<file path="config.mk">
export PLATFORM = asap7
export DESIGN_NAME = seg7_scan_driver
export DESIGN_NICKNAME = d
export VERILOG_FILES = /design/src/rtl/seg7_pkg.sv /design/src/rtl/seg7_hex_decoder.sv /design/src/rtl/seg7_scan_driver.sv
export SDC_FILE = /design/constraint.sdc
export NUM_CORES = 1
export LEC_CHECK = 0
export BUFFER_PORTS_ARGS = -buffer_cell BUFx2_ASAP7_75t_R
export CAP_MARGIN = 20
export CORE_ASPECT_RATIO = 1.2
export CORE_MARGIN = 0.5
export CORE_UTILIZATION = 44
export CORNER = BC
export CTS_CLUSTER_SIZE = 14
export DETAILED_ROUTE_END_ITERATION = 8
export GPL_TIMING_DRIVEN = 0
export HOLD_SLACK_MARGIN = 2.0
export PLACE_DENSITY = 0.68
export SETUP_SLACK_MARGIN = 5.0
export SKIP_CTS_REPAIR_TIMING = 1
export SLEW_MARGIN = 20
export SYNTH_ARGS = -nofsm -noshare
export SYNTH_HDL_FRONTEND = slang
export SYNTH_SLANG_ARGS = --single-unit
</file>
<file path="constraint.sdc">
# times in ps, capacitances in fF
create_clock -name clk -period 275 [get_ports clk]
set_clock_uncertainty 5 [all_clocks]
set_input_delay 13.75 -clock clk [delete_from_list [all_inputs] [get_ports clk]]
set_output_delay 13.75 -clock clk [all_outputs]
set_load 5 [all_outputs]
</file>
<file path="src/rtl/seg7_pkg.sv">
// Shared definitions for the 7-segment scan driver:
// register map, CTRL bit positions, reset values and the hex-to-segment table.
package seg7_pkg;

  typedef enum logic [2:0] {
    REG_CTRL     = 3'd0,
    REG_DIGITS   = 3'd1,
    REG_DP       = 3'd2,
    REG_SCAN_DIV = 3'd3,
    REG_BRIGHT   = 3'd4,
    REG_RSVD5    = 3'd5,
    REG_RSVD6    = 3'd6,
    REG_RSVD7    = 3'd7
  } reg_sel_e;

  localparam int CTRL_EN  = 0;
  localparam int CTRL_INV = 1;
  localparam int CTRL_OE  = 2;

  localparam int unsigned SCAN_DIV_RST = 999;
  localparam logic [3:0]  BRIGHT_RST   = 4'hF;

  // Entry n holds {g,f,e,d,c,b,a} for hex digit n
  localparam logic [15:0][6:0] HEX_SEG = {
    7'h71, 7'h79, 7'h5E, 7'h39,
    7'h7C, 7'h77, 7'h6F, 7'h7F,
    7'h07, 7'h7D, 7'h6D, 7'h66,
    7'h4F, 7'h5B, 7'h06, 7'h3F
  };

  // Merge a bus write into an old register value, one byte lane per sel bit
  function automatic logic [31:0] wb_merge(
    input logic [31:0] old_val,
    input logic [31:0] new_val,
    input logic [3:0]  sel
  );
    logic [31:0] m;
    m = {{8{sel[3]}}, {8{sel[2]}}, {8{sel[1]}}, {8{sel[0]}}};
    return (old_val & ~m) | (new_val & m);
  endfunction

endpackage

</file>
<file path="src/rtl/seg7_hex_decoder.sv">
// Combinational hex nibble to 7-segment pattern lookup.
// Output bit order is {g,f,e,d,c,b,a}, active high.
module seg7_hex_decoder
  import seg7_pkg::*;
(
  input  logic [3:0] nibble,
  output logic [6:0] seg
);

  // Table lookup from the shared package
  always_comb begin
    seg = HEX_SEG[nibble];
  end

endmodule

</file>
<file path="src/rtl/seg7_scan_driver.sv">
// Wishbone-programmable time-multiplexed 7-segment display driver.
// Optional brightness PWM is built when SEG7_BRIGHTNESS_EN is defined.
module seg7_scan_driver
  import seg7_pkg::*;
#(
  parameter int          NUM_DIGITS = 4,
  parameter int          SCAN_DIV_W = 16,
  parameter logic [31:0] BASE_ADDR  = 32'h3000_0000
) (
  input  logic                    clk,
  input  logic                    reset,
  input  logic                    wbs_cyc_i,
  input  logic                    wbs_stb_i,
  input  logic                    wbs_we_i,
  input  logic [3:0]              wbs_sel_i,
  input  logic [31:0]             wbs_adr_i,
  input  logic [31:0]             wbs_dat_i,
  output logic                    wbs_ack_o,
  output logic [31:0]             wbs_dat_o,
  output logic [6:0]              seg_out,
  output logic                    dp_out,
  output logic [NUM_DIGITS-1:0]   dig_en,
  output logic [8+NUM_DIGITS-1:0] io_oeb
);

  localparam int DW = 4 * NUM_DIGITS;
  localparam int IW = (NUM_DIGITS > 1) ? $clog2(NUM_DIGITS) : 1;
  localparam int OW = 8 + NUM_DIGITS;

  logic [2:0]            ctrl_q, ctrl_d;
  logic [DW-1:0]         digits_q, digits_d;
  logic [NUM_DIGITS-1:0] dp_q, dp_d;
  logic [SCAN_DIV_W-1:0] scan_div_q, scan_div_d;
  logic                  ack_q, ack_d;
  logic [31:0]           dat_q, dat_d;
  logic [SCAN_DIV_W-1:0] scan_cnt_q, scan_cnt_d;
  logic [IW-1:0]         idx_q, idx_d;
  logic [6:0]            seg_q, seg_d;
  logic                  dpo_q, dpo_d;
  logic [NUM_DIGITS-1:0] dig_q, dig_d;
  logic [OW-1:0]         oeb_q, oeb_d;

`ifdef SEG7_BRIGHTNESS_EN
  logic [3:0]            bright_q, bright_d;
  logic [3:0]            pwm_q, pwm_d;
`endif

  reg_sel_e    rsel;
  logic        hit;
  logic        req;
  logic        wr;
  logic        div_wr;
  logic [31:0] wr_val;
  logic [31:0] rd_data;
  logic        en;
  logic        inv;
  logic        pwm_on;
  logic [3:0]  nib;
  logic [6:0]  hex_seg;
  logic        unused_ok;

  assign rsel = reg_sel_e'(wbs_adr_i[4:2]);
  assign hit  = (wbs_adr_i[31:5] == BASE_ADDR[31:5]);
  assign req  = wbs_cyc_i & wbs_stb_i & hit & ~ack_q;
  assign wr   = req & wbs_we_i;
  assign en   = ctrl_q[CTRL_EN];
  assign inv  = ctrl_q[CTRL_INV];

  // Register file update; a write lands on the edge that raises ack
  always_comb begin
    ctrl_d     = ctrl_q;
    digits_d   = digits_q;
    dp_d       = dp_q;
    scan_div_d = scan_div_q;
    div_wr     = 1'b0;
    wr_val     = '0;
`ifdef SEG7_BRIGHTNESS_EN
    bright_d   = bright_q;
`endif
    if (wr) begin
      case (rsel)
        REG_CTRL: begin
          wr_val = wb_merge(32'(ctrl_q), wbs_dat_i, wbs_sel_i);
          ctrl_d = wr_val[2:0];
        end
        REG_DIGITS: begin
          wr_val   = wb_merge(32'(digits_q), wbs_dat_i, wbs_sel_i);
          digits_d = wr_val[DW-1:0];
        end
        REG_DP: begin
          wr_val = wb_merge(32'(dp_q), wbs_dat_i, wbs_sel_i);
          dp_d   = wr_val[NUM_DIGITS-1:0];
        end
        REG_SCAN_DIV: begin
          wr_val     = wb_merge(32'(scan_div_q), wbs_dat_i, wbs_sel_i);
          scan_div_d = wr_val[SCAN_DIV_W-1:0];
          div_wr     = 1'b1;
        end
`ifdef SEG7_BRIGHTNESS_EN
        REG_BRIGHT: begin
          wr_val   = wb_merge(32'(bright_q), wbs_dat_i, wbs_sel_i);
          bright_d = wr_val[3:0];
        end
`endif
        default: ;
      endcase
    end
  end

  // Read mux and single-cycle ack; data is zero outside the ack cycle
  always_comb begin
    rd_data = '0;
    case (rsel)
      REG_CTRL:     rd_data[2:0]            = ctrl_q;
      REG_DIGITS:   rd_data[DW-1:0]         = digits_q;
      REG_DP:       rd_data[NUM_DIGITS-1:0] = dp_q;
      REG_SCAN_DIV: rd_data[SCAN_DIV_W-1:0] = scan_div_q;
`ifdef SEG7_BRIGHTNESS_EN
      REG_BRIGHT:   rd_data[3:0]            = bright_q;
`endif
      default: ;
    endcase
    ack_d = req;
    dat_d = (req & ~wbs_we_i) ? rd_data : '0;
  end

  // Scan divider and digit index; held at zero while disabled
  always_comb begin
    scan_cnt_d = scan_cnt_q;
    idx_d      = idx_q;
    if (!en) begin
      scan_cnt_d = '0;
      idx_d      = '0;
    end else if (div_wr) begin
      scan_cnt_d = '0;
    end else if (scan_cnt_q == scan_div_q) begin
      scan_cnt_d = '0;
      if (idx_q == IW'(NUM_DIGITS - 1)) begin
        idx_d = '0;
      end else begin
        idx_d = idx_q + 1'b1;
      end
    end else begin
      scan_cnt_d = scan_cnt_q + 1'b1;
    end
  end

`ifdef SEG7_BRIGHTNESS_EN
  // Free-running PWM phase; digits lit only while phase <= BRIGHT
  always_comb begin
    pwm_d  = pwm_q + 4'd1;
    pwm_on = (pwm_q <= bright_q);
  end
`else
  assign pwm_on = 1'b1;
`endif

  assign nib = digits_q[{idx_q, 2'b00} +: 4];

  seg7_hex_decoder u_dec (
    .nibble (nib),
    .seg    (hex_seg)
  );

  // Next pad values: gate by enable, then apply common-anode inversion
  always_comb begin
    seg_d = en ? hex_seg : '0;
    dpo_d = en & dp_q[idx_q];
    dig_d = (en & pwm_on) ? (NUM_DIGITS'(1) << idx_q) : '0;
    if (inv) begin
      seg_d = ~seg_d;
      dpo_d = ~dpo_d;
      dig_d = ~dig_d;
    end
    oeb_d = {OW{~ctrl_q[CTRL_OE]}};
  end

  // State and output registers
  always_ff @(posedge clk or posedge reset) begin
    if (reset) begin
      ctrl_q     <= '0;
      digits_q   <= '0;
      dp_q       <= '0;
      scan_div_q <= SCAN_DIV_W'(SCAN_DIV_RST);
      ack_q      <= 1'b0;
      dat_q      <= '0;
      scan_cnt_q <= '0;
      idx_q      <= '0;
      seg_q      <= '0;
      dpo_q      <= 1'b0;
      dig_q      <= '0;
      oeb_q      <= '1;
`ifdef SEG7_BRIGHTNESS_EN
      bright_q   <= BRIGHT_RST;
      pwm_q      <= '0;
`endif
    end else begin
      ctrl_q     <= ctrl_d;
      digits_q   <= digits_d;
      dp_q       <= dp_d;
      scan_div_q <= scan_div_d;
      ack_q      <= ack_d;
      dat_q      <= dat_d;
      scan_cnt_q <= scan_cnt_d;
      idx_q      <= idx_d;
      seg_q      <= seg_d;
      dpo_q      <= dpo_d;
      dig_q      <= dig_d;
      oeb_q      <= oeb_d;
`ifdef SEG7_BRIGHTNESS_EN
      bright_q   <= bright_d;
      pwm_q      <= pwm_d;
`endif
    end
  end

  assign wbs_ack_o = ack_q;
  assign wbs_dat_o = dat_q;
  assign seg_out   = seg_q;
  assign dp_out    = dpo_q;
  assign dig_en    = dig_q;
  assign io_oeb    = oeb_q;

  // Byte-address bits and unselected write-data bits are don't-care
  assign unused_ok = ^{wbs_adr_i[1:0], wr_val};

endmodule
</file>
<file path="asap7_excerpts/config.mk">
# Some lines of asap7/config.mk
# A value set with ?= is a default, which the design's own settings replace.
export DONT_USE_CELLS          = *x1p*_ASAP7* *xp*_ASAP7*
export DONT_USE_CELLS          += SDF* ICG*
export IO_PLACER_H             ?= M4
export IO_PLACER_V             ?= M5
export PLACE_DENSITY ?= 0.60
export MIN_ROUTING_LAYER       ?= M2
export MIN_CLK_ROUTING_LAYER   ?= M4
export MAX_ROUTING_LAYER       ?= M7
</file>
<file path="asap7_excerpts/tech.lef">
# Some lines of asap7/lef/asap7_tech_1x_201209.lef
LAYER M2
  TYPE ROUTING ;
  DIRECTION HORIZONTAL ;
  WIDTH 0.018 ;
  PITCH 0.045 0.036 ;
END M2
LAYER M3
  TYPE ROUTING ;
  DIRECTION VERTICAL ;
  PITCH 0.036 ;
  WIDTH 0.018 ;
END M3
LAYER M4
  TYPE ROUTING ;
  DIRECTION HORIZONTAL ;
  PITCH 0.048 ;
  WIDTH 0.024 ;
END M4
LAYER M5
  TYPE ROUTING ;
  DIRECTION VERTICAL ;
  PITCH 0.048 ;
  WIDTH 0.024 ;
END M5
LAYER M6
  TYPE ROUTING ;
  DIRECTION HORIZONTAL ;
  PITCH 0.064 ;
  WIDTH 0.032 ;
END M6
LAYER M7
  TYPE ROUTING ;
  DIRECTION VERTICAL ;
  PITCH 0.064 ;
  WIDTH 0.032 ;
  TYPE ROUTING ;
  DIRECTION VERTICAL ;
END M7
# Some lines of asap7/lef/asap7sc7p5t_28_R_1x_220121a.lef
SITE asap7sc7p5t
  CLASS CORE ;
  SIZE 0.054 BY 0.270 ;
END asap7sc7p5t
</file>
<file path="asap7_excerpts/setRC.tcl">
# Some lines of asap7/setRC.tcl
# Resistance in kohm and capacitance in fF, per um of wire. Final timing uses extracted values instead.
set_layer_rc -layer M2 -resistance 4.62311E-02 -capacitance 1.84542E-01
set_layer_rc -layer M3 -resistance 3.63251E-02 -capacitance 1.53955E-01
set_layer_rc -layer M4 -resistance 2.03083E-02 -capacitance 1.89434E-01
set_layer_rc -layer M5 -resistance 1.93005E-02 -capacitance 1.71593E-01
set_layer_rc -layer M6 -resistance 1.18619E-02 -capacitance 1.76146E-01
set_layer_rc -layer M7 -resistance 1.25311E-02 -capacitance 1.47030E-01
set_wire_rc -signal -resistance 3.23151E-02 -capacitance 1.73323E-01
set_wire_rc -clock -resistance 5.13971E-02 -capacitance 1.44549E-01
</file>
<file path="asap7_excerpts/cells.lib">
/* Excerpt of the cell library that the flow read, with its values unchanged. It holds, for a
   selection of cell families, the type with the most instances after synthesis. It also covers part
   of the worst setup path after layout. Some of that path's arcs have their delay table, with only
   the index points near the path's slews and loads. Further tables are examples, with their first
   few index points only. Units and nominal conditions, the same in each file, are given once.
   Everything else is left out. */
/* asap7/lib/NLDM/asap7sc7p5t_INVBUF_RVT_FF_nldm_220122.lib.gz */
library (asap7sc7p5t_INVBUF_RVT_FF_nldm_211120) {
  delay_model : table_lookup;
  capacitive_load_unit (1,ff);
  leakage_power_unit : "1pW";
  time_unit : "1ps";
  voltage_unit : "1V";
  nom_temperature : 0;
  nom_voltage : 0.77;
  operating_conditions (PVT_0P77V_0C) {
    process : 1;
    temperature : 0;
    voltage : 0.77;
  }
  cell (BUFx2_ASAP7_75t_R) {
    area : 0.0729;
    leakage_power () {
      value : 86.9786;
    }
    pin (Y) {
      direction : output;
      function : "A";
      max_capacitance : 92.16;
    }
    pin (A) {
      direction : input;
      capacitance : 0.577042;
    }
  }
  cell (INVx1_ASAP7_75t_R) {
    area : 0.04374;
    leakage_power () {
      value : 32.6162;
    }
    pin (Y) {
      direction : output;
      function : "!A";
      max_capacitance : 46.08;
    }
    pin (A) {
      direction : input;
      capacitance : 0.683716;
    }
  }
}
/* asap7/lib/NLDM/asap7sc7p5t_OA_RVT_FF_nldm_211120.lib.gz */
library (asap7sc7p5t_OA_RVT_FF_nldm_211120) {
  cell (OA21x2_ASAP7_75t_R) {
    area : 0.10206;
    leakage_power () {
      value : 118.393;
    }
    pin (Y) {
      direction : output;
      function : "(A1 * B) + (A2 * B)";
      max_capacitance : 92.16;
    }
    pin (A1) {
      direction : input;
      capacitance : 0.618357;
    }
    pin (A2) {
      direction : input;
      capacitance : 0.64849;
    }
    pin (B) {
      direction : input;
      capacitance : 0.636321;
    }
  }
}
/* asap7/lib/NLDM/asap7sc7p5t_SIMPLE_RVT_FF_nldm_211120.lib.gz */
library (asap7sc7p5t_SIMPLE_RVT_FF_nldm_250407) {
  lu_table_template (delay_template_7x7) {
    variable_1 : input_net_transition;
    variable_2 : total_output_net_capacitance;
  }
  power_lut_template (power_template_7x7) {
    variable_1 : input_transition_time;
    variable_2 : total_output_net_capacitance;
  }
  cell (AND2x4_ASAP7_75t_R) {
    area : 0.1458;
    pin (Y) {
      direction : output;
      function : "(A * B)";
      max_capacitance : 184.32;
      timing () {
        related_pin : "B";
        timing_sense : positive_unate;
        timing_type : combinational;
        cell_rise (delay_template_7x7) {
          index_1 ("5, 10, 20");
          index_2 ("2.88, 5.76, 11.52");
          values ( \
            "14.0492, 16.5452, 20.8609", \
            "15.5063, 17.9984, 22.314", \
            "18.0845, 20.5913, 24.9055" \
          );
        }
      }
    }
    pin (A) {
      direction : input;
      capacitance : 1.12829;
    }
    pin (B) {
      direction : input;
      capacitance : 1.0873;
    }
  }
  cell (NAND2x1_ASAP7_75t_R) {
    area : 0.08748;
    cell_leakage_power : 73.0228;
    leakage_power () {
      value : 73.0228;
    }
    pin (Y) {
      direction : output;
      function : "(!A) + (!B)";
      max_capacitance : 46.08;
      internal_power () {
        related_pin : "B";
        rise_power (power_template_7x7) {
          index_1 ("5, 10");
          index_2 ("0.72, 1.44, 2.88");
          values ( \
            "0.258992, 0.283162, 0.305277", \
            "0.236216, 0.257186, 0.281577" \
          );
        }
      }
    }
    pin (A) {
      direction : input;
      capacitance : 1.07898;
    }
    pin (B) {
      direction : input;
      capacitance : 1.08055;
    }
  }
  cell (OR3x1_ASAP7_75t_R) {
    area : 0.08748;
    pin (Y) {
      direction : output;
      function : "(A) + (B) + (C)";
      max_capacitance : 46.08;
      timing () {
        related_pin : "C";
        timing_sense : positive_unate;
        timing_type : combinational;
        cell_fall (delay_template_7x7) {
          index_1 ("10, 20");
          index_2 ("1.44, 2.88");
          values ( \
            "23.1986, 27.4568", \
            "24.8895, 29.1497" \
          );
        }
      }
    }
    pin (A) {
      direction : input;
      capacitance : 0.653695;
    }
    pin (B) {
      direction : input;
      capacitance : 0.613187;
    }
    pin (C) {
      direction : input;
      capacitance : 0.646268;
    }
  }
  cell (XOR2x2_ASAP7_75t_R) {
    area : 0.16038;
    pin (Y) {
      direction : output;
      function : "(A * !B) + (!A * B)";
      max_capacitance : 92.16;
      timing () {
        related_pin : "B";
        timing_sense : non_unate;
        timing_type : combinational;
        cell_rise (delay_template_7x7) {
          index_1 ("5, 10, 20");
          index_2 ("1.44, 2.88, 5.76");
          values ( \
            "23.7563, 26.3745, 30.8549", \
            "25.3921, 28.0178, 32.4869", \
            "28.3523, 30.9757, 35.4471" \
          );
        }
      }
    }
    pin (A) {
      direction : input;
      capacitance : 0.995826;
    }
    pin (B) {
      direction : input;
      capacitance : 1.08174;
    }
  }
}
/* asap7/lib/NLDM/asap7sc7p5t_SEQ_RVT_FF_nldm_220123.lib */
library (asap7sc7p5t_SEQ_RVT_FF_nldm_220123) {
  lu_table_template (delay_template_7x7) {
    variable_1 : input_net_transition;
    variable_2 : total_output_net_capacitance;
  }
  power_lut_template (passive_power_template_7x1) {
    variable_1 : input_transition_time;
  }
  cell (DFFASRHQNx1_ASAP7_75t_R) {
    area : 0.37908;
    leakage_power () {
      value : 190.671;
    }
    pin (QN) {
      direction : output;
      function : "IQN";
      max_capacitance : 46.08;
      timing () {
        related_pin : "CLK";
        timing_sense : non_unate;
        timing_type : rising_edge;
        cell_fall (delay_template_7x7) {
          index_1 ("20, 40");
          index_2 ("2.88, 5.76, 11.52");
          values ( \
            "51.0991, 60.73, 76.2625", \
            "55.2367, 64.8754, 80.4174" \
          );
        }
      }
    }
    pin (CLK) {
      direction : input;
      capacitance : 0.503152;
      internal_power () {
        when : "(!D * !RESETN * !SETN * !QN)";
        rise_power (passive_power_template_7x1) {
          index_1 ("5, 10");
          values ( \
            "0.3345, 0.32966" \
          );
        }
      }
    }
    pin (D) {
      direction : input;
      capacitance : 0.623429;
    }
    pin (RESETN) {
      direction : input;
      capacitance : 0.802909;
    }
    pin (SETN) {
      direction : input;
      capacitance : 1.16446;
    }
    ff (IQN,IQNN) {
      clear : "!SETN";
      clocked_on : "CLK";
      next_state : "!D";
      preset : "!RESETN";
    }
  }
}
</file>
**Yosys cells after proc, flatten, opt, wreduce, memory -nomap -nowiden**

Memories as Yosys holds them, arrays and structs flattened.
Index checks and enable logic that the tools add are counted.

- Bits in registers: 87
- Memory bits (read-only): 112
- Memories kept: 1

- Add/subtract/negate cells: 2
- Magnitude comparators: 2
- Eq/ne operators: 8
- Shift operators: 2
- Muxes and demuxes: 21
- Bitwise gates (word level): 22
- Reductions and logical operators: 6

Memories:

| name | words | width | read ports | clocked after Yosys merged registers in | wr ports | RTL line | text |
|---|---|---|---|---|---|---|---|
| (no name shown) | 16 | 7 | 1 | 0 | 0 | seg7_hex_decoder.sv:12 | `seg = HEX_SEG[nibble];` |

Operators by type and width:

| kind | count |
|---|---|
| 2-to-1 mux 16 bit | 4 |
| bitwise AND 16 bit | 3 |
| bitwise OR 16 bit | 2 |
| equality test 27 x 25 -> 1 bit, second input constant | 1 |
| one-hot mux 12 bit (2 select lines) | 1 |
| 2-to-1 mux 7 bit | 3 |
| adder 16 x 1 -> 16 bit, second input constant | 1 |
| equality test 16 bit | 1 |
| NOT 16 bit | 1 |
| indexed part select 16 x 5 -> 4 bit | 1 |
| one-hot mux 3 bit (4 select lines) | 1 |
| AND reduction 2 bit | 5 |
| 2-to-1 mux 2 bit | 4 |
| 2-to-1 mux 4 bit | 2 |
| NOT 7 bit | 1 |
| bitwise AND 1 bit | 6 |
| equality test 3 x 2 -> 1 bit, second input constant | 2 |
| < comparator 4 x 5 -> 1 bit, second input constant | 1 |
| bitwise AND 4 bit | 1 |
| 2-to-1 mux 1 bit | 4 |
| NOT 1 bit | 4 |
| NOT 4 bit | 1 |
| bitwise OR 4 bit | 1 |
| left shift 1 x 2 -> 4 bit, first input constant | 1 |
| other kinds (11) | 11 |

**Longest topological paths before layout**

- Word-level depth: 7
- Depth in mapped cells: 8
- Mapped depth without buffers: 6

**By module**

From an unflattened synthesis, not the netlist that was laid out.

- Cell total of the unflattened synthesis: 481
- Area total of the unflattened synthesis: 70.363 um^2

By module, submodules not included:

| module | times used | cells each | area each (um^2) | sequential area each (um^2) |
|---|---|---|---|---|
| seg7_scan_driver | 1 | 447 | 66.747 | 32.980 |
| seg7_hex_decoder | 1 | 34 | 3.616 | 0.000 |

**Worst setup path after synthesis**

No wires, ideal clock.

- Kind: flip-flop to flip-flop
- Start point: register scan_cnt_q[0]
- End point: register scan_cnt_q[15]
- Library setup time: 14.5 ps
- Arrival: 238.3 ps
- Data required time: 255.5 ps
- Setup slack: 17.2 ps
- Stages on the path, launching flop included: 7
- Buffers on the path: 0
- Path through: DFFASRHQNx1 OR5x2 OR4x2 OR4x2 OR3x1 XOR2x2 AND2x4

- Word-level cells in the longest chain between the ends: 4

Ends and longest elaborated chain:

| element | RTL line | text |
|---|---|---|
| from (decl) | seg7_scan_driver.sv:36 | `logic [SCAN_DIV_W-1:0] scan_cnt_q, scan_cnt_d;` |
| from (signal assigned) | seg7_scan_driver.sv:204 | `scan_cnt_q <= scan_cnt_d;` |
| adder 16 x 1 -> 16 bit or equality test 16 bit (tied branches) | seg7_scan_driver.sv:144, seg7_scan_driver.sv:136 |  |
| 2-to-1 mux 16 bit (*) | seg7_scan_driver.sv:136 | `end else if (scan_cnt_q == scan_div_q) begin` |
| 2-to-1 mux 16 bit (*) | seg7_scan_driver.sv:134 | `end else if (div_wr) begin` |
| 2-to-1 mux 16 bit (*) | seg7_scan_driver.sv:131 | `if (!en) begin` |
| via scan_cnt_d[15] | seg7_scan_driver.sv:36 |  |

Mark *: on every way through the listed nets, which the timed path passes. The rest lies on a longest branch.
A chain may end at the register's enable or synchronous reset.

**Final worst setup path**

- Start point: register scan_cnt_q[3]
- End point: register scan_cnt_q[15]

Same word-level chain as after synthesis.

**The excerpt's cells in the synthesized netlist**

Cells by type:

| library cell | count | area (um^2) |
|---|---|---|
| DFFASRHQNx1 | 87 | 32.980 |
| NAND2x1 | 62 | 5.424 |
| INVx1 | 50 | 2.187 |
| OA21x2 | 45 | 4.593 |
| BUFx2 | 41 | 2.989 |
| OR3x1 | 14 | 1.225 |
| XOR2x2 | 11 | 1.764 |
| AND2x4 | 1 | 0.146 |
| types not in the excerpt (29) | 166 | 19.537 |
| total | 477 | 70.844 |

**Worst setup path after layout, arc by arc**

Extracted parasitics: loads include the wires, and delays are computed at the effective capacitance, not at the whole load.

- Kind: flip-flop to flip-flop
- Launch clock arrival: 49.7 ps

Arcs:

| library cell | arc | transitions | input wire delay (ps) | input slew (ps) | load (fF) | cell delay (ps) |
|---|---|---|---|---|---|---|
| DFFASRHQNx1 | CLK to QN | rise to fall | 0.0 | 23.1 | 3.46 | 53.5 |
| OR5x2 | D to Y | fall to fall | 0.4 | 30.5 | 5.75 | 51.2 |
| OR4x2 | C to Y | fall to fall | 1.1 | 26.7 | 3.80 | 39.7 |
| OR4x2 | D to Y | fall to fall | 0.4 | 19.0 | 3.41 | 37.9 |
| OR3x1 | C to Y | fall to fall | 0.2 | 17.7 | 1.91 | 25.8 |
| XOR2x2 | B to Y | fall to rise | 0.1 | 15.3 | 1.15 | 26.4 |
| AND2x4 | B to Y | rise to rise | 0.1 | 8.1 | 0.74 | 13.1 |

- Arrival: 299.7 ps
- Data required time: 307.2 ps
- Setup slack: 7.5 ps

==> impl_metrics.json <==
{
  "status": "finished, final reports clean",
  "pwr-share-clk_pct": 39.6,
  "rsz0062_at_grt": "no",
  "tightest_slew_ps": 99.37,
  "ys_seq_elements": 87,
  "synth_cell_type_count": 37,
  "syn_to_final_growth_pct": 32.02,
  "hold_viol_final": 0,
  "diodes": 0,
  "grt_use_m4_pct": 2.677,
  "syn-mean-instance-area_um2": 0.1485,
  "wirelength_mm": 1.369,
  "drive_gt1_share_pct": 50.13,
  "clk_pin_slew_ps": 23,
  "path_common_cell": "OR4x2",
  "fin_cells": 876,
  "drt-m2-wl_um": 462,
  "required_ps": 307,
  "maxSlewHeadroom_pct": 68.95,
  "cts_tree": "built",
  "htree_levels": 3,
  "grt_pass1_wl_mm": 2.163,
  "synth-simple-area-share_pct": 20.75,
  "finalSetupViolations": 0,
  "port_buffers": 93,
  "synth_comb_area_leader": "simple AND/OR/NAND/NOR gates",
  "start_util_pct": 44.73,
  "synth_area_um2": 70.84,
  "post_synth_fa_ha_maj_area_fraction_pct": 0.1852,
  "power.switching_w": 0.0002357,
  "die_y_um": 14.90,
  "gr-total-overflow": 0,
  "numCtsBuffers": 9,
  "endpoint_kind": "flip-flop",
  "postSynthCellCount": 477,
  "m2_usage_pct": 17.89,
  "drt-vias-per-instance": 5.944,
  "power_frac_comb_pct": 12.9,
  "clockRootBuffer": "BUFx4",
  "crit_chain": "OR5x2 -> OR4x2 -> OR4x2 -> OR3x1 -> XOR2x2 -> AND2x4",
  "critical_path_class": "reg2reg",
  "final_common_cell": "BUFx2",
  "grt_pass1_vias": 4701,
  "final_nets": 842,
  "layout_common_cells": "BUFx2, DFFASRHQNx1, TIEHIx1, NAND2x1, INVx1",
  "synth_compound_area_share_pct": 16.57,
  "seq_area_frac_synth_pct": 46.55,
  "filler_cell_count": 850,
  "cp-start-kind": "flip-flop",
  "coreArea_um2": 158.4,
  "fin_crit_sh_pct": 97.27,
  "detail_route.wl_per_cell_um": 1.563,
  "synth_warnings": 1,
  "peakVddDrop_mv": 4.501,
  "dp.cells": 774,
  "route.detailed.drc": 0,
  "final_max_slew_viol_count": 0,
  "cp_data_arrival_time_ps": 300,
  "wl_m4_um": 97,
  "synth_ff_type": "DFFASRHQNx1",
  "cellInternalPower_w": 0.0004753,
  "regArea_um2": 32.98,
  "first_pass_iters": 4,
  "globalplace.congestion": 0.5609,
  "place_hpwl_mm": 1.034,
  "drt-initial-drc-count": 96,
  "postRouteAntennaNets": 0,
  "cp_max_fo": 7,
  "clk_latency_ps": 49,
  "fmax_ghz": 3.738,
  "power.density_nw_per_um2": 7603,
  "dr_wl_m3_um": 766,
  "num_rows": 51,
  "min_path_type": "in2reg",
  "p_leak_nw": 57.07,
  "grt_max_degree": 49,
  "die_x_um": 12.58,
  "synthArstFlopShare_pct": 100.0,
  "power.total_w": 0.0007111,
  "multiInputGateArea_um2": 31.70,
  "grt_usage_pct": 8.868,
  "min_period_ps": 267.5,
  "clockBufferDepth": 2,
  "cap_violations": 0,
  "vias": 5207,
  "seqPwrFrac_pct": 47.5,
  "ios": 130,
  "cpPeakStageDelay_ps": 54,
  "synth_xor_area_share_pct": 7.244,
  "clkSinkCount": 87,
  "die-area_um2": 187.5,
  "grt.busiest_layer": "M3",
  "use_m3_pct": 19.58,
  "slowest_stage": "DFFASRHQNx1",
  "p_sw_share_pct": 33.15
}
==> cells by family (layout without fill, tap and decap cells) <==
family	Yosys count	count (layout)
AO/OA/AOI/OAI	94	94
buffers and inverters	100	296
other	2	103
flip-flops	87	87
adder cells (fa/ha/maj)	1	1
AND/OR/NAND/NOR	161	161
XOR/XNOR	32	32
==> worst max-delay path: cells and delay by family, from the launching register on <==
kind | cells | cell delay (ps)
xor gates and xnor gates | 1 | 26
and+or+nand+nor | 5 | 168
DFF | 1 | 54
==> Yosys cell counts (all sizes together), types with 2 or more instances <==
master,count,share of area (%)
DFFASRHQN,87,47
NAND2,62,7.7
BUF,50,5.5
INV,50,3.1
OA21,45,6.5
AND2,27,3.4
AND3,21,2.6
XNOR2,21,4.8
OAI22,18,3.7
OR3,15,1.9
OR2,13,1.8
OA211,12,2.0
XOR2,11,2.5
OR4,9,1.3
AND4,5,0.72
AO211,4,1.3
AO21,4,0.49
NOR2,4,0.49
OR5,4,0.68
AO221,3,0.62
AO31,2,0.66
AOI22,2,0.41
==> state kept, by name (all words and copies together) (netlist names) <==
name        count
digits_q       16
scan_cnt_q     16
scan_div_q     16
wbs_dat_o      16
seg_out         7
dig_en          4
dp_q            4
ctrl_q          3
idx_q           2
dp_out          1
io_oeb          1
wbs_ack_o       1
==> routing by layer <==
metal / part of all wire [%] / vias to the layer above
M1: - / 2034
M2: 34 / 2822
M3: 56 / 283
M4: 7.1 / 68
M5: 3.1 / 0
M6: 0 / 0
M7: 0 / -
==> power by group through the flow <==
stage               clock network, W  logic [W]  registers, W
global route                0.000296  0.0000967      0.000338
finish                      0.000281  0.0000918      0.000338
detailed placement                 0  0.0000729      0.000349
global placement                   0  0.0000702      0.000352
floorplan                          0  0.0000468      0.000351
CTS                         0.000282  0.0000730      0.000338
==> area by class of cell <==
cell class / instances / share of cell area, %
Sequential cell: 87 / 35.26
Multi-Input combinational cell: 288 / 33.89
Timing Repair Buffer: 180 / 14.42
Tie cell: 103 / 4.817
Buffer: 50 / 4.162
Tap cell: 102 / 3.180
Inverter: 50 / 2.369
Clock buffer: 9 / 0.9821
Clock inverter: 7 / 0.9197
==> per-stage QoR <==
step / TNS, ps / util, % / area, µm² / hold WS [ps] / setup WS [ps]
after floorplan: 0 / - / 75.26 / 13.63 / 17.16
after global placement: -406.3 / 53.68 / 85.02 / 26.27 / -48.45
after detailed placement: 0 / 53.90 / 85.37 / 26.58 / 6.299
after CTS: 0 / 55.02 / 87.14 / -28.92 / 3.197
after global routing: 0 / 59.05 / 93.53 / 3.002 / 4.330
final: 0 / 59.05 / 93.53 / 4.342 / 7.500
==> path summary, 6_finish.rpt <==
path | startpoint | end | slack, ps | cells after the start
worst max-delay path | scan_cnt_q[3] | scan_cnt_q[15] | 8 | 6
worst min-delay path | wbs_adr_i[3] | wbs_dat_o[1] | 4 | 4
worst max register to register | scan_cnt_q[3] | scan_cnt_q[15] | 8 | 6
worst min register to register | ctrl_q[2] | io_oeb[0] | 32 | 0
max in group asynchronous | reset | scan_div_q[2] | 163 | 6
min in group asynchronous | reset | wbs_dat_o[13] | 6 | 5
(Power assumes the default switching activity.)
